===== src/rtl/icache_responder.sv =====
// Direct-mapped instruction cache: zero-latency hit path, single-outstanding
// miss fetch from memory control, saturating hit/miss counters.

module icache_frame #(
  parameter int TAGW = 26
) (
  input  logic            CLK,
  input  logic            RST,
  input  logic            inv,
  input  logic            we,
  input  logic [TAGW-1:0] wtag,
  input  logic [31:0]     wdata,
  output logic            vld,
  output logic [TAGW-1:0] tag,
  output logic [31:0]     data
);
  // invalidate outranks a same-cycle fill so the frame stays empty
  always_ff @(posedge CLK) begin
    if (RST || inv) vld <= 1'b0;
    else if (we)    vld <= 1'b1;
  end

  always_ff @(posedge CLK) begin
    if (we) begin
      tag  <= wtag;
      data <= wdata;
    end
  end
endmodule

module icache_responder #(
  parameter int NFRAMES = 16,
  localparam int IDXW   = $clog2(NFRAMES),
  localparam int TAGW   = 30 - IDXW
) (
  input  logic        CLK,
  input  logic        RST,
  input  logic        imemREN,
  input  logic [31:0] imemaddr,
  output logic        ihit,
  output logic [31:0] imemload,
  output logic        iREN,
  output logic [31:0] iaddr,
  input  logic        iwait,
  input  logic [31:0] iload,
  input  logic        invalidate,
  output logic [31:0] hit_count,
  output logic [31:0] miss_count
);
  typedef struct packed {
    logic [TAGW-1:0] tag;
    logic [IDXW-1:0] idx;
  } waddr_t;

  typedef enum logic {IDLE, FETCH} state_t;

  state_t state, state_nxt;

  waddr_t req, miss_req;
  logic [31:0] missaddr;

  logic [NFRAMES-1:0]           frame_vld;
  logic [NFRAMES-1:0][TAGW-1:0] frame_tag;
  logic [NFRAMES-1:0][31:0]     frame_data;

  logic hit_raw, fill_we, miss_evt;

  assign req      = imemaddr[31:2];
  assign miss_req = missaddr[31:2];

  // fills always target the latched miss address, never the live request
  for (genvar g = 0; g < NFRAMES; g++) begin : g_frame
    icache_frame #(.TAGW(TAGW)) u_frame (
      .CLK   (CLK),
      .RST   (RST),
      .inv   (invalidate),
      .we    (fill_we && (miss_req.idx == IDXW'(g))),
      .wtag  (miss_req.tag),
      .wdata (iload),
      .vld   (frame_vld[g]),
      .tag   (frame_tag[g]),
      .data  (frame_data[g])
    );
  end

  assign hit_raw  = frame_vld[req.idx] && (frame_tag[req.idx] == req.tag);
  assign miss_evt = (state == IDLE) && imemREN && !ihit;

  always_ff @(posedge CLK) begin
    if (RST) state <= IDLE;
    else     state <= state_nxt;
  end

  always_comb begin
    state_nxt = state;
    case (state)
      IDLE:    if (miss_evt) state_nxt = FETCH;
      FETCH:   if (!iwait)   state_nxt = IDLE;
      default: state_nxt = IDLE;
    endcase
  end

  always_comb begin
    ihit     = 1'b0;
    imemload = '0;
    iREN     = 1'b0;
    iaddr    = '0;
    fill_we  = 1'b0;
    case (state)
      IDLE: begin
        ihit = imemREN && hit_raw && !invalidate;
        if (ihit) imemload = frame_data[req.idx];
      end
      FETCH: begin
        iREN    = 1'b1;
        iaddr   = missaddr;
        fill_we = !iwait;
      end
      default: ;
    endcase
  end

  always_ff @(posedge CLK) begin
    if (RST)           missaddr <= '0;
    else if (miss_evt) missaddr <= imemaddr;
  end

  always_ff @(posedge CLK) begin
    if (RST) begin
      hit_count  <= '0;
      miss_count <= '0;
    end else begin
      if (ihit && (hit_count != '1))      hit_count  <= hit_count + 32'd1;
      if (miss_evt && (miss_count != '1)) miss_count <= miss_count + 32'd1;
    end
  end
endmodule


===== config.mk =====
export PLATFORM = asap7
export DESIGN_NAME = icache_responder
export DESIGN_NICKNAME = d
export VERILOG_FILES = /design/src/rtl/icache_responder.sv
export SDC_FILE = /design/constraint.sdc
export NUM_CORES = 1
export LEC_CHECK = 0
export BUFFER_PORTS_ARGS = -buffer_cell BUFx2_ASAP7_75t_R
export CAP_MARGIN = 10
export CORE_ASPECT_RATIO = 1.4
export CORE_MARGIN = 1.5
export CORE_UTILIZATION = 52
export CORNER = BC
export CTS_BUF_LIST = BUFx8_ASAP7_75t_R
export CTS_CLUSTER_DIAMETER = 40
export DETAILED_ROUTE_END_ITERATION = 6
export GPL_TIMING_DRIVEN = 0
export PLACE_DENSITY = 0.71
export RECOVER_POWER = 50
export SYNTH_ARGS = -nofsm -noshare
export SYNTH_HDL_FRONTEND = slang
export SYNTH_SLANG_ARGS = --single-unit

===== constraint.sdc =====
# times in ps, capacitances in fF
create_clock -name CLK -period 620 [get_ports CLK]
set_clock_uncertainty 10 [all_clocks]
set_input_delay 124 -clock CLK [delete_from_list [all_inputs] [get_ports CLK]]
set_output_delay 124 -clock CLK [all_outputs]
set_load 10 [all_outputs]

Word level (Yosys, flattened, before mapping)
Cells that the tools add are included.
{"block": "op_classes", "addsub": 2, "magnitude_cmp": 1, "eq_ne": 18, "n_mux": 15, "bitwise": 1, "reduce_logical": 28}
{"operator": "32-bit binary-select mux with 4-bit select", "n": 1}
{"operator": "32-bit two-way mux", "n": 4}
{"operator": "26-bit binary-select mux with 4-bit select", "n": 1}
{"operator": "32-bit by 1-bit adder with 32-bit output, second input constant", "n": 2}
{"operator": "32-bit inequality test, second input constant", "n": 2}
{"operator": "4-bit == test, second input constant", "n": 8}
{"operator": "26-bit == test", "n": 1}
{"operator": "26-bit two-way mux", "n": 1}
{"operator": "1-bit logical AND", "n": 23}
{"operator": "4-bit by 3-bit == test with 1-bit output, second input constant", "n": 4}
{"operator": "4-bit by 2-bit == test with 1-bit output, second input constant", "n": 2}
{"operator": "1-bit two-way mux", "n": 6}
{"operator": "4-bit by 5-bit < comparator with 1-bit output, second input constant", "n": 1}
{"operator": "1-bit binary-select mux with 4-bit select", "n": 1}
{"operator": "4-bit by 1-bit == test with 1-bit output, second input constant", "n": 1}
{"operator": "4-bit logical NOT", "n": 1}
{"operator": "1-bit logical NOT", "n": 3}
{"operator": "1-bit case mux with 2 select lines", "n": 1}
{"operator": "1-bit logical OR", "n": 1}
{"operator": "1-bit inverter", "n": 1}
{"block": "word_totals", "reg_bits": 1041, "input_bits": 69, "out_inout_bits": 130, "wordCells": 117}

Logic depth before layout (Yosys ltp)
Gate-level depths: netlist (run 1).
{"block": "logic_depth", "ltp_word": 11, "ltp_mapped": 15, "mapped_depth_nobuf": 11}

By module
From an unflattened synthesis (run 1), not the netlist that was laid out.
{"block": "hier_totals", "cells_unflattened": 6618, "hier_area_um2": 758.758}
{"module": "icache_frame", "instances": 16, "cells_each": 248, "area_each_um2": 31.464, "seq_area_each_um2": 17.204}
{"module": "icache_responder", "instances": 1, "cells_each": 2650, "area_each_um2": 255.340, "seq_area_each_um2": 28.285}

Worst setup path after synthesis (run 1)
Ideal clock, no wire load.
{"block": "synth_path", "kind": "input port to output port", "from": "input imemaddr[2]", "to": "output imemload[22]", "arrival_ps": 486.3, "t_required_ps": 486.0, "slack_ps": -0.3, "cell_stages": 13, "cell_sequence": "BUFx2 -> INVx1 -> BUFx2 -> BUFx2 -> OA211x2 -> OA33x2 -> AO33x2 -> OR5x1 -> OR3x1 -> INVx1 -> BUFx2 -> BUFx2 -> OA21x2"}
{"block": "synth_via", "elab_chain_len": 8, "word_cells_on_any_way": 12}
{"element": "start, declared", "line_no": "39", "text": "input logic [31:0] imemaddr,"}
{"element": "26-bit binary-select mux with 4-bit select", "line_no": "86", "text": "assign hit_raw = frame_vld[req.idx] && (frame_tag[req.idx] == req.tag);"}
{"element": "26-bit two-way mux (implied by the code)", "line_no": "86"}
{"element": "26-bit == test", "line_no": "86"}
{"element": "1-bit logical AND", "line_no": "86"}
{"element": "1-bit logical AND (2 in series)", "line_no": "111", "text": "ihit = imemREN && hit_raw && !invalidate;"}
{"element": "32-bit two-way mux (*)", "line_no": "112", "text": "if (ihit) imemload = frame_data[req.idx];"}
{"element": "32-bit two-way mux (*)", "line_no": "109", "text": "case (state)"}
{"element": "end, declared", "line_no": "41", "text": "output logic [31:0] imemload,"}
Mark *: on every way between the ends. The rest lies on a longest branch, timed or not. The select of a mux whose other input is x is not followed.

Worst setup path after layout (run 1)
{"block": "layout_path", "from": "input imemaddr[4]", "to": "output imemload[30]"}
The elaborated chain is that of the path after synthesis.

==> results.sh, run 1 <==
export IMPL_outcome="finished with violations"
export IMPL_violations="setup timing"
export IMPL_vias_per_cell=8.67
export IMPL_start_kind="input port"
export IMPL_grt_pass1_wl_mm=33.0
export IMPL_path_max_fanout=10
export IMPL_cp_arrival_ps=488
export IMPL_htree_levels=3
export IMPL_peakVddDrop_v=0.00347
export IMPL_synth_warnings=1
export IMPL_syn_to_final_growth_pct=9.12
export IMPL_synthTopCellsByArea="DFFHQNx1, AO21x1, OA211x2"
export IMPL_clock_latency_ps=83
export IMPL_port_buffers=196
export IMPL_coreArea_um2=1390
export IMPL_die_w_um=34.6
export IMPL_postCtsHoldBufs=0
export IMPL_drtPass1Iterations=5
export IMPL_hold_viol=0
export IMPL_routed_wl_mm=24.2
export IMPL_cts_root_buf="BUFx8"
export IMPL_critPathKind="input port to output port"
export IMPL_setup_worst_path_end_class="output port"
export IMPL_dp_final_hpwl_mm=18.1
export IMPL_wl_per_cell_um=3.66
export IMPL_dieHeight_um=47.2
export IMPL_async_reset_ff_share_pct=0
export IMPL_relSlewSlack_pct=68.4
export IMPL_cts_sinks=1041
export IMPL_setup_violations_final=2
export IMPL_vias=57352
export IMPL_maxSlewViolCount=0
export IMPL_n_antenna_cell=0
export IMPL_start_util_pct=52.3
export IMPL_hp_class="register to register"
export IMPL_drt_m2_wl_mm=7.25
export IMPL_syn_area_per_cell_um2=0.126
export IMPL_min_period_ps=622
export IMPL_setup_tns_ps=-2.54
export IMPL_drcViolationCount=0
export IMPL_drive_gt1_share_pct=32.7
export IMPL_cts_clk_slew_worst_paths_ps=14
export IMPL_drtAntennaViolNets=0
export IMPL_pwr_density_cell_nw_per_um2=8770
export IMPL_worstMarginPinSlew_ps=101
export IMPL_crit_required_ps=486
export IMPL_grt_max_degree=15
export IMPL_synth_xor_area_share_pct=0.199
export IMPL_dr_wl_m3_mm=12.4
export IMPL_grt_total_usage_pct=17.1
export IMPL_grt_setup_unrepaired="true"
export IMPL_io_pins=199
export IMPL_dieArea_um2=1630
export IMPL_synthSimpleGateAreaFrac_pct=22.9
export IMPL_final_util_pct=57.1
export IMPL_holdWs_ps=25.3
export IMPL_synth_fp_nets=5838
export IMPL_leakage_uw=0.520
export IMPL_drt_iter0_drc=1415
export IMPL_fin_ws_ps=-1.63
export IMPL_cts_buffers=114
export IMPL_r2r_slack_ps=190
export IMPL_synthCells=5769
export IMPL_top_layer="M7"
export IMPL_ys_ff_latch=1041
export IMPL_gp_congestion=0.668
export IMPL_grt_pass1_vias=49450
export IMPL_cts_tree="built"
export IMPL_synth_area_um2=726
export IMPL_grt_ovfl_total=0
export IMPL_wl_m4_mm=3.06
export IMPL_fin_nets=6189
export IMPL_synthAdderAreaFrac_pct=0
export IMPL_finalCritPeriodShare_pct=100
export IMPL_synth_cell_types=36
export IMPL_max_freq_ghz=1.61
export IMPL_ys_seq_area_share_pct=41.8
export IMPL_synth_compound_area_share_pct=26.8
export IMPL_synth_top_area_share_pct=41.8
export IMPL_ys_flop_type="DFFHQNx1"
export IMPL_clock_path_buffers=3
export IMPL_yosys_area_top_type="DFFHQNx1"
export IMPL_synth_comb_area_leader="compound AO/OA/AOI/OAI gates"
export IMPL_rows=163
export IMPL_cap_viol_max_count=0
cell type report:
| cell class | instances | area (um^2) |
|---|---|---|
| buffer | 541 | 45.9 |
| clock inverter | 62 | 3.30 |
| sequential | 1041 | 304 |
| clock buffer | 139 | 24.3 |
| timing repair buffer | 236 | 19.8 |
| fill | 7437 | 596 |
| multi-input combinational | 3712 | 363 |
| inverter | 474 | 20.9 |
| tap | 408 | 11.9 |
stage by stage:
step | cell area (um^2) | instances | setup WS, ps | power [uW]
floorplan | 726 | 5769 | 8.70 | 4760
global placement | 752 | 6373 | -144 | 4970
detailed placement | 752 | 6373 | -142 | 4980
CTS | 788 | 6598 | 0.664 | 6890
global route | 792 | 6613 | -5.10 | 7070
finish | 792 | 6613 | -1.63 | 6950
placed cells by master, fill, tap and decap left out, types with 5 or more instances in the layout:
| master | instances |
|---|---|
| OR2x2 | 27 |
| AND5x1 | 5 |
| OA211x2 | 438 |
| NAND2x1 | 463 |
| AOI211x1 | 15 |
| OR5x1 | 15 |
| NOR3x1 | 13 |
| OA21x2 | 156 |
| OA33x2 | 22 |
| AOI22x1 | 19 |
| AO22x1 | 19 |
| OR4x1 | 37 |
| OA31x2 | 6 |
| BUFx12f | 20 |
| INVx3 | 7 |
| AND4x1 | 18 |
| OAI21x1 | 20 |
| BUFx4f | 27 |
| AO33x2 | 6 |
| DFFHQNx1 | 1041 |
| INVx2 | 12 |
| BUFx3 | 53 |
| NAND3x1 | 9 |
| NOR2x1 | 383 |
| BUFx2 | 631 |
| XNOR2x2 | 5 |
| AOI21x1 | 363 |
| BUFx8 | 139 |
| INVx1 | 515 |
| AND2x2 | 406 |
| BUFx6f | 46 |
| AO21x1 | 759 |
| AND3x1 | 352 |
| AO211x2 | 6 |
| OR3x1 | 121 |
| NAND2x2 | 7 |
report_power, final:
| part | leakage, uW | switching [uW] | internal (uW) | total, uW |
|---|---|---|---|---|
| combinational | 0.345 | 701 | 716 | 1420 |
| clock | 0.0226 | 947 | 1030 | 1980 |
| sequential | 0.152 | 270 | 3280 | 3550 |
worst paths after layout:
check,depth (start not counted),start,to
worst max-delay path,14,imemaddr[4],imemload[30]
worst min-delay path,1,g_frame[14].u_frame.tag[14],g_frame[14].u_frame.tag[14]
worst max register to register,14,hit_count[3],hit_count[26]
worst min register to register,1,g_frame[14].u_frame.tag[14],g_frame[14].u_frame.tag[14]
flip-flops by register name, summed over array words and instances, names as in the netlist:
register,flops
miss_count,32
state,1
g_frame.u_frame.tag,416
missaddr,32
g_frame.u_frame.data,512
g_frame.u_frame.vld,16
hit_count,32
cell usage after synthesis (all sizes together) (4+ instances only):
cell type and instances:
AO22 19, DFFHQN 1041, AO21 760, BUF 542, NOR2 383, OR3 124
AO33 6, NOR3 13, OA33 22, NAND2 470, AND5 5, AOI221 4
AO211 6, OR2 27, AND2 410, AOI211 15, AOI22 19, OR4 37
INV 474, AOI21 363, XOR2 4, AND3 353, XNOR2 5, AND4 19
OA31 6, OR5 15, NAND3 9, OAI21 20, OA211 438, OA21 156
cells by family (layout without fill, tap and decap cells):
family	Yosys count	after routing
buf+inv	1016	1452
xor+xnor	9	9
compound gates	1838	1838
simple gates	1865	1865
flops	1041	1041
timing repair:
action	in CTS	in global routing
gates cloned	3	2
pin swaps	12	24
resized for setup	212	77
endpoints found under the setup margin	33	33
setup buffers	22	13
metal layers:
layer | GRT usage, % | vias up
M1 | - | 20186
M2 | 33.6 | 31626
M3 | 37.6 | 4726
M4 | 5.08 | 772
M5 | 6.65 | 32
M6 | 0.0754 | 10
M7 | 0.265 | -
worst max-delay path: stages:
cell	delay, ps
BUFx3	16
INVx3	13
BUFx2	29
OA211x2	39
OA33x2	35
AND3x1	22
OR4x1	24
OR4x1	33
OR3x2	34
INVx3	14
BUFx12f	16
BUFx12f	16
OA21x2	20
BUFx6f	18
Power figures use the tool's default switching activity.
==> inputs of run 2 (changes only) <==
--- a/config.mk
+++ b/config.mk
@@ -17,6 +17,9 @@
 export GPL_TIMING_DRIVEN = 0
 export PLACE_DENSITY = 0.71
 export RECOVER_POWER = 50
+export REMOVE_ABC_BUFFERS = 1
 export SYNTH_ARGS = -nofsm -noshare
 export SYNTH_HDL_FRONTEND = slang
+export SYNTH_HIERARCHICAL = 1
+export SYNTH_MINIMUM_KEEP_SIZE = 0
 export SYNTH_SLANG_ARGS = --single-unit
==> results.sh, run 2 <==
export IMPL_vias_per_cell=7.75
export IMPL_drcViolationCount=0
export IMPL_top_register="g_frame.u_frame/data"
export IMPL_relSlewSlack_pct=-54.5
export IMPL_coreArea_um2=1440
export IMPL_finalCritPeriodShare_pct=107
export IMPL_cp_arrival_ps=530
export IMPL_n_antenna_cell=0
export IMPL_critPathSlowestCell="OR5x2"
export IMPL_layout_commonest_cell="INVx1"
export IMPL_setup_worst_path_end_class="output port"
export IMPL_async_reset_ff_share_pct=0
export IMPL_clock_latency_ps=80
export IMPL_wl_per_cell_um=2.80
export IMPL_fin_nets=6749
export IMPL_critPathLaunch="imemaddr[3]"
export IMPL_fin_cells=7172
export IMPL_drt_iter0_drc=1164
export IMPL_cap_viol_max_count=5
export IMPL_ff_latch_area_um2=304
export IMPL_postCtsHoldBufs=0
export IMPL_synth_xor_area_share_pct=0.0845
export IMPL_drtAntennaViolNets=0
export IMPL_multi_input_area_um2=358
export IMPL_synthSimpleGateAreaFrac_pct=22.7
export IMPL_synthTopCellsByArea="DFFHQNx1, AND2x2, AO21x1"
export IMPL_start_kind="input port"
export IMPL_vias=55551
export IMPL_top_regs="g_frame.u_frame/data x512, g_frame.u_frame/tag x416"
export IMPL_synth_compound_area_share_pct=24.1
export IMPL_pwr_density_cell_nw_per_um2=7430
export IMPL_synthCells=6618
export IMPL_port_buffers=198
export IMPL_max_stage_delay_ps=43
export IMPL_cts_buffers=114
export IMPL_ys_ff_latch=1041
export IMPL_largest_register_ffs=512
export IMPL_syn_to_final_growth_pct=6.94
export IMPL_ys_flop_type="DFFHQNx1"
export IMPL_setup_violations_final=86
export IMPL_cp_cell_sequence="BUFx12f, BUFx16f, BUFx6f, BUFx16f, BUFx3, AND2x4, AO221x1, OA22x2, AND2x2, OR5x1, OR5x2, BUFx6f, OR3x4, BUFx6f, AOI21x1, BUFx6f"
export IMPL_critPathKind="input port to output port"
export IMPL_drive_gt1_share_pct=33.3
export IMPL_hold_viol=0
export IMPL_min_period_ps=664
export IMPL_ys_top_cells_by_count="INVx1, DFFHQNx1, AND2x2"
export IMPL_final_cell_mix="INVx1, DFFHQNx1, AND2x2, AO21x1, NAND2x1"
export IMPL_hp_class="register to register"
export IMPL_gp_congestion=0.543
export IMPL_cts_clk_slew_worst_paths_ps=13
export IMPL_dieHeight_um=48.2
export IMPL_io_pins=199
export IMPL_clock_path_buffers=3
export IMPL_fin_ws_ps=-43.6
export IMPL_routed_wl_mm=20.1
export IMPL_start_util_pct=52.5
export IMPL_rows=166
export IMPL_drtPass1Iterations=6
export IMPL_r2r_start="state"
export IMPL_grt_max_degree=117
export IMPL_dp_cells=6855
export IMPL_grt_pass1_wl_mm=28.7
export IMPL_syn_area_per_cell_um2=0.115
export IMPL_cts_tree="built"
export IMPL_crit_required_ps=486
export IMPL_synth_warnings=48
export IMPL_synth_most_common_cell="INVx1"
export IMPL_die_w_um=35.3
export IMPL_dp_final_hpwl_mm=10.3
export IMPL_synth_cell_types=44
export IMPL_dieArea_um2=1700
export IMPL_synth_comb_area_leader="compound AO/OA/AOI/OAI gates"
export IMPL_setup_tns_ps=-1724
export IMPL_max_freq_ghz=1.51
export IMPL_worstMarginPinSlew_ps=494
export IMPL_htree_levels=3
export IMPL_synthAdderAreaFrac_pct=0
export IMPL_crit_top_cell="BUFx6f"
export IMPL_grt_ovfl_total=0
export IMPL_grt_pass1_vias=48954
export IMPL_ys_seq_area_share_pct=40.0
export IMPL_p_total_uw=6030
export IMPL_grt_total_usage_pct=13.7
export IMPL_maxSlewViolCount=407
export IMPL_leakage_uw=0.571
export IMPL_peakVddDrop_v=0.00289
export IMPL_cts_sinks=1041
export IMPL_min_from="miss_count[27]"
export IMPL_fillers=7794
export IMPL_grt_setup_unrepaired="true"
export IMPL_synth_top_area_share_pct=40.0
export IMPL_final_util_pct=56.2
export IMPL_holdWs_ps=29.1
export IMPL_violations="capacitance limit, slew limit, setup timing"
export IMPL_path_max_fanout=28
export IMPL_yosys_area_top_type="DFFHQNx1"
export IMPL_cts_root_buf="BUFx8"
export IMPL_outcome="finished with violations"
export IMPL_synth_area_um2=759
-- run 2: final timing paths --
check	end	slack (ps)	cells after the start
worst max-delay path	imemload[15]	-44	16
worst min-delay path	miss_count[27]	29	1
worst max register to register	g_frame[2].u_frame/tag[21]	-24	8
worst min register to register	miss_count[27]	29	1
-- run 2: layout make-up --
type | instances | area share, %
Multi-Input combinational cell | 3719 | 44.1
Sequential cell | 1041 | 37.4
Inverter | 1445 | 7.97
Timing Repair Buffer | 354 | 5.72
Clock buffer | 133 | 2.87
Tap cell | 416 | 1.50
Clock inverter | 59 | 0.358
Timing Repair inverter | 5 | 0.0647
-- run 2: cells by family (layout without fill, tap and decap cells) --
logic type                Yosys count  after routing
and+or+nand+nor                  1935           1942
buffers and inverters            1865           1996
AOI/OAI and AO/OA                1773           1773
DFF                              1041           1041
xor gates and xnor gates            4              4
-- run 2: critical path: cells and delay by family --
| family | cells | cell delay, ps |
|---|---|---|
| simple gates | 5 | 158 |
| buf+inv | 8 | 143 |
| compound gates | 3 | 64 |
-- run 2: through the flow --
stage	worst slack, ps	area [um^2]
4_1_cts	-39.4	809
2_1_floorplan	-279	723
6_report	-43.6	811
5_1_grt	-47.0	811
3_3_place_gp	-2762	750
3_5_place_dp	-427	764
-- run 2: repair_timing --
item	in CTS	in global routing
resized for setup	205	10
setup buffers	57	24
endpoints found under the hold margin	0	0
gates cloned	40	6
pin swaps	32	27
setup endpoints to repair	126	33
-- run 2: per-layer routing --
| metal | routed length [um] | track usage [%] | up-vias |
|---|---|---|---|
| M1 | - | - | 21017 |
| M5 | 482 | 2.71 | 4 |
| M7 | 0 | 0 | - |
| M3 | 9910 | 28.7 | 3799 |
| M2 | 7150 | 32.1 | 30346 |
| M6 | 1 | 0 | 0 |
| M4 | 2540 | 2.66 | 385 |
-- run 2: power by group --
| part | switching, uW | internal, uW |
|---|---|---|
| sequential | 82.0 | 2990 |
| combinational | 556 | 485 |
| clock | 924 | 989 |
| total | 1560 | 4470 |
==> inputs of run 3 (changes only) <==
--- a/config.mk
+++ b/config.mk
@@ -9,13 +9,13 @@
 export CAP_MARGIN = 10
 export CORE_ASPECT_RATIO = 1.4
 export CORE_MARGIN = 1.5
-export CORE_UTILIZATION = 52
+export CORE_UTILIZATION = 55
 export CORNER = BC
 export CTS_BUF_LIST = BUFx8_ASAP7_75t_R
 export CTS_CLUSTER_DIAMETER = 40
 export DETAILED_ROUTE_END_ITERATION = 6
 export GPL_TIMING_DRIVEN = 0
-export PLACE_DENSITY = 0.71
+export PLACE_DENSITY = 0.74
 export RECOVER_POWER = 50
 export REMOVE_ABC_BUFFERS = 1
 export SYNTH_ARGS = -nofsm -noshare
==> results.sh, run 3 (synthesis results as in run 2) <==
export IMPL_cts_sinks=1041
export IMPL_drt_iter0_drc=1167
export IMPL_grt_setup_unrepaired="true"
export IMPL_holdWs_ps=29.3
export IMPL_largest_register_ffs=512
export IMPL_grt_total_usage_pct=14.7
export IMPL_violations="capacitance limit, slew limit, setup timing"
export IMPL_dp_final_hpwl_mm=10.1
export IMPL_start_kind="input port"
export IMPL_cts_buffers=112
export IMPL_cp_arrival_ps=508
export IMPL_post_dp_cell_area_um2=765
export IMPL_fin_nets=6797
export IMPL_final_cell_mix="INVx1, DFFHQNx1, AND2x2, AO21x1, NAND2x1"
export IMPL_io_pins=199
export IMPL_finalCritPeriodShare_pct=103
export IMPL_peakVddDrop_v=0.00262
export IMPL_outcome="finished with violations"
export IMPL_cap_viol_max_count=3
export IMPL_grt_pass1_vias=48808
export IMPL_fin_ws_ps=-21.6
export IMPL_cts_tree="built"
export IMPL_final_util_pct=59.9
export IMPL_cts_root_buf="BUFx8"
export IMPL_ff_latch_area_um2=304
export IMPL_vias_per_cell=7.79
export IMPL_clock_path_buffers=3
export IMPL_grt_max_degree=116
export IMPL_dp_slack_ps=-365
export IMPL_coreArea_um2=1370
export IMPL_start_util_pct=55.3
export IMPL_wl_per_cell_um=2.88
export IMPL_multi_input_area_um2=359
export IMPL_dieArea_um2=1610
export IMPL_syn_to_final_growth_pct=8.38
export IMPL_final_area_um2=822
export IMPL_rows=162
export IMPL_n_antenna_cell=0
export IMPL_htree_levels=3
export IMPL_hp_class="register to register"
export IMPL_routed_wl_mm=20.8
export IMPL_top_register="g_frame.u_frame/data"
export IMPL_drt_m2_wl_mm=7.03
export IMPL_max_freq_ghz=1.56
export IMPL_postCtsHoldBufs=0
export IMPL_setup_worst_path_end_class="output port"
export IMPL_grt_pass1_wl_mm=29.3
export IMPL_top_regs="g_frame.u_frame/data x512, g_frame.u_frame/tag x416"
export IMPL_wl_m4_mm=3.01
export IMPL_hold_viol=0
export IMPL_leakage_uw=0.582
export IMPL_dr_wl_m3_mm=10.1
export IMPL_vias=56245
export IMPL_gp_congestion=0.550
export IMPL_path_max_fanout=20
export IMPL_min_period_ps=642
export IMPL_relSlewSlack_pct=-57.3
export IMPL_drtPass1Iterations=6
export IMPL_fillers=7334
export IMPL_grt_ovfl_total=0
export IMPL_drcViolationCount=0
export IMPL_drive_gt1_share_pct=34.2
export IMPL_drtAntennaViolNets=0
export IMPL_clock_latency_ps=79
export IMPL_dieHeight_um=46.9
export IMPL_worstMarginPinSlew_ps=503
export IMPL_setup_violations_final=30
export IMPL_crit_required_ps=486
export IMPL_port_buffers=198
export IMPL_pwr_density_cell_nw_per_um2=7450
export IMPL_layout_commonest_cell="INVx1"
export IMPL_maxSlewViolCount=180
export IMPL_cts_clk_slew_worst_paths_ps=13
export IMPL_critPathKind="input port to output port"
export IMPL_die_w_um=34.4
[run 3: changes by cell type in the layout (fill, tap and decap cells not counted), sizes merged]
cell	previous run	this run
CKINVDC	2	4
AND2	1011	1012
BUF	487	545
INV	1507	1501
[run 3: cell type report]
cell class	count	area share, %
Clock buffer	144	3.06
Clock inverter	53	0.317
Inverter	1445	7.91
Multi-Input combinational cell	3720	43.6
Sequential cell	1041	36.9
Tap cell	406	1.44
Timing Repair Buffer	401	6.61
Timing Repair inverter	7	0.0922
[run 3: critical path: stages]
cell and delay (ps):
BUFx12f 11, BUFx6f 15, BUFx16f 14, OR2x2 31, OA211x2 26, AOI211x1 18
OAI22x1 19, AND2x2 20, OR5x1 33, OR5x2 50, OR3x4 47, BUFx12f 20
AOI21x1 16, BUFx6f 19
[run 3: worst paths after layout]
path                       from                          to  slack [ps]  depth (start not counted)
setup reg to reg          state  g_frame[8].u_frame/tag[18]           2                          7
hold / removal    hit_count[19]               hit_count[19]          29                          1
hold reg to reg   hit_count[19]               hit_count[19]          29                          1
setup / recovery    imemaddr[2]                 imemload[5]         -22                         14
[run 3: timing repair]
action,4_1_cts,5_1_grt
gates resized for setup,239,26
setup buffers,80,36
gates cloned,49,11
endpoints found under the hold margin,0,0
endpoints found under the setup margin,116,33
pin swaps,57,37
[run 3: power by group]
group / internal, uW / switching, uW / leakage, uW
Sequential: 2990 / 83.1 / 0.170
Clock: 1060 / 926 / 0.0231
Combinational: 499 / 566 / 0.389
[run 3: metal layers]
layer  up-vias  share of wire (%)  global-route usage (%)
M5          14                2.9                    3.30
M1       21121                  -                       -
M7           -                  0                       0
M6           0              0.053                       0
M2       30349                 34                    33.9
M3        4300                 49                    30.6
M4         461                 15                    3.75
[run 3: stage by stage]
| stage | total power, uW | TNS (ps) | instances |
|---|---|---|---|
| after CTS | 6100 | -322 | 7173 |
| after detailed placement | 4140 | -26764 | 6848 |
| after global placement | 4230 | -396949 | 6802 |
| after global routing | 6250 | -367 | 7217 |
| final | 6130 | -426 | 7217 |
| after floorplan | 3950 | -22526 | 6198 |
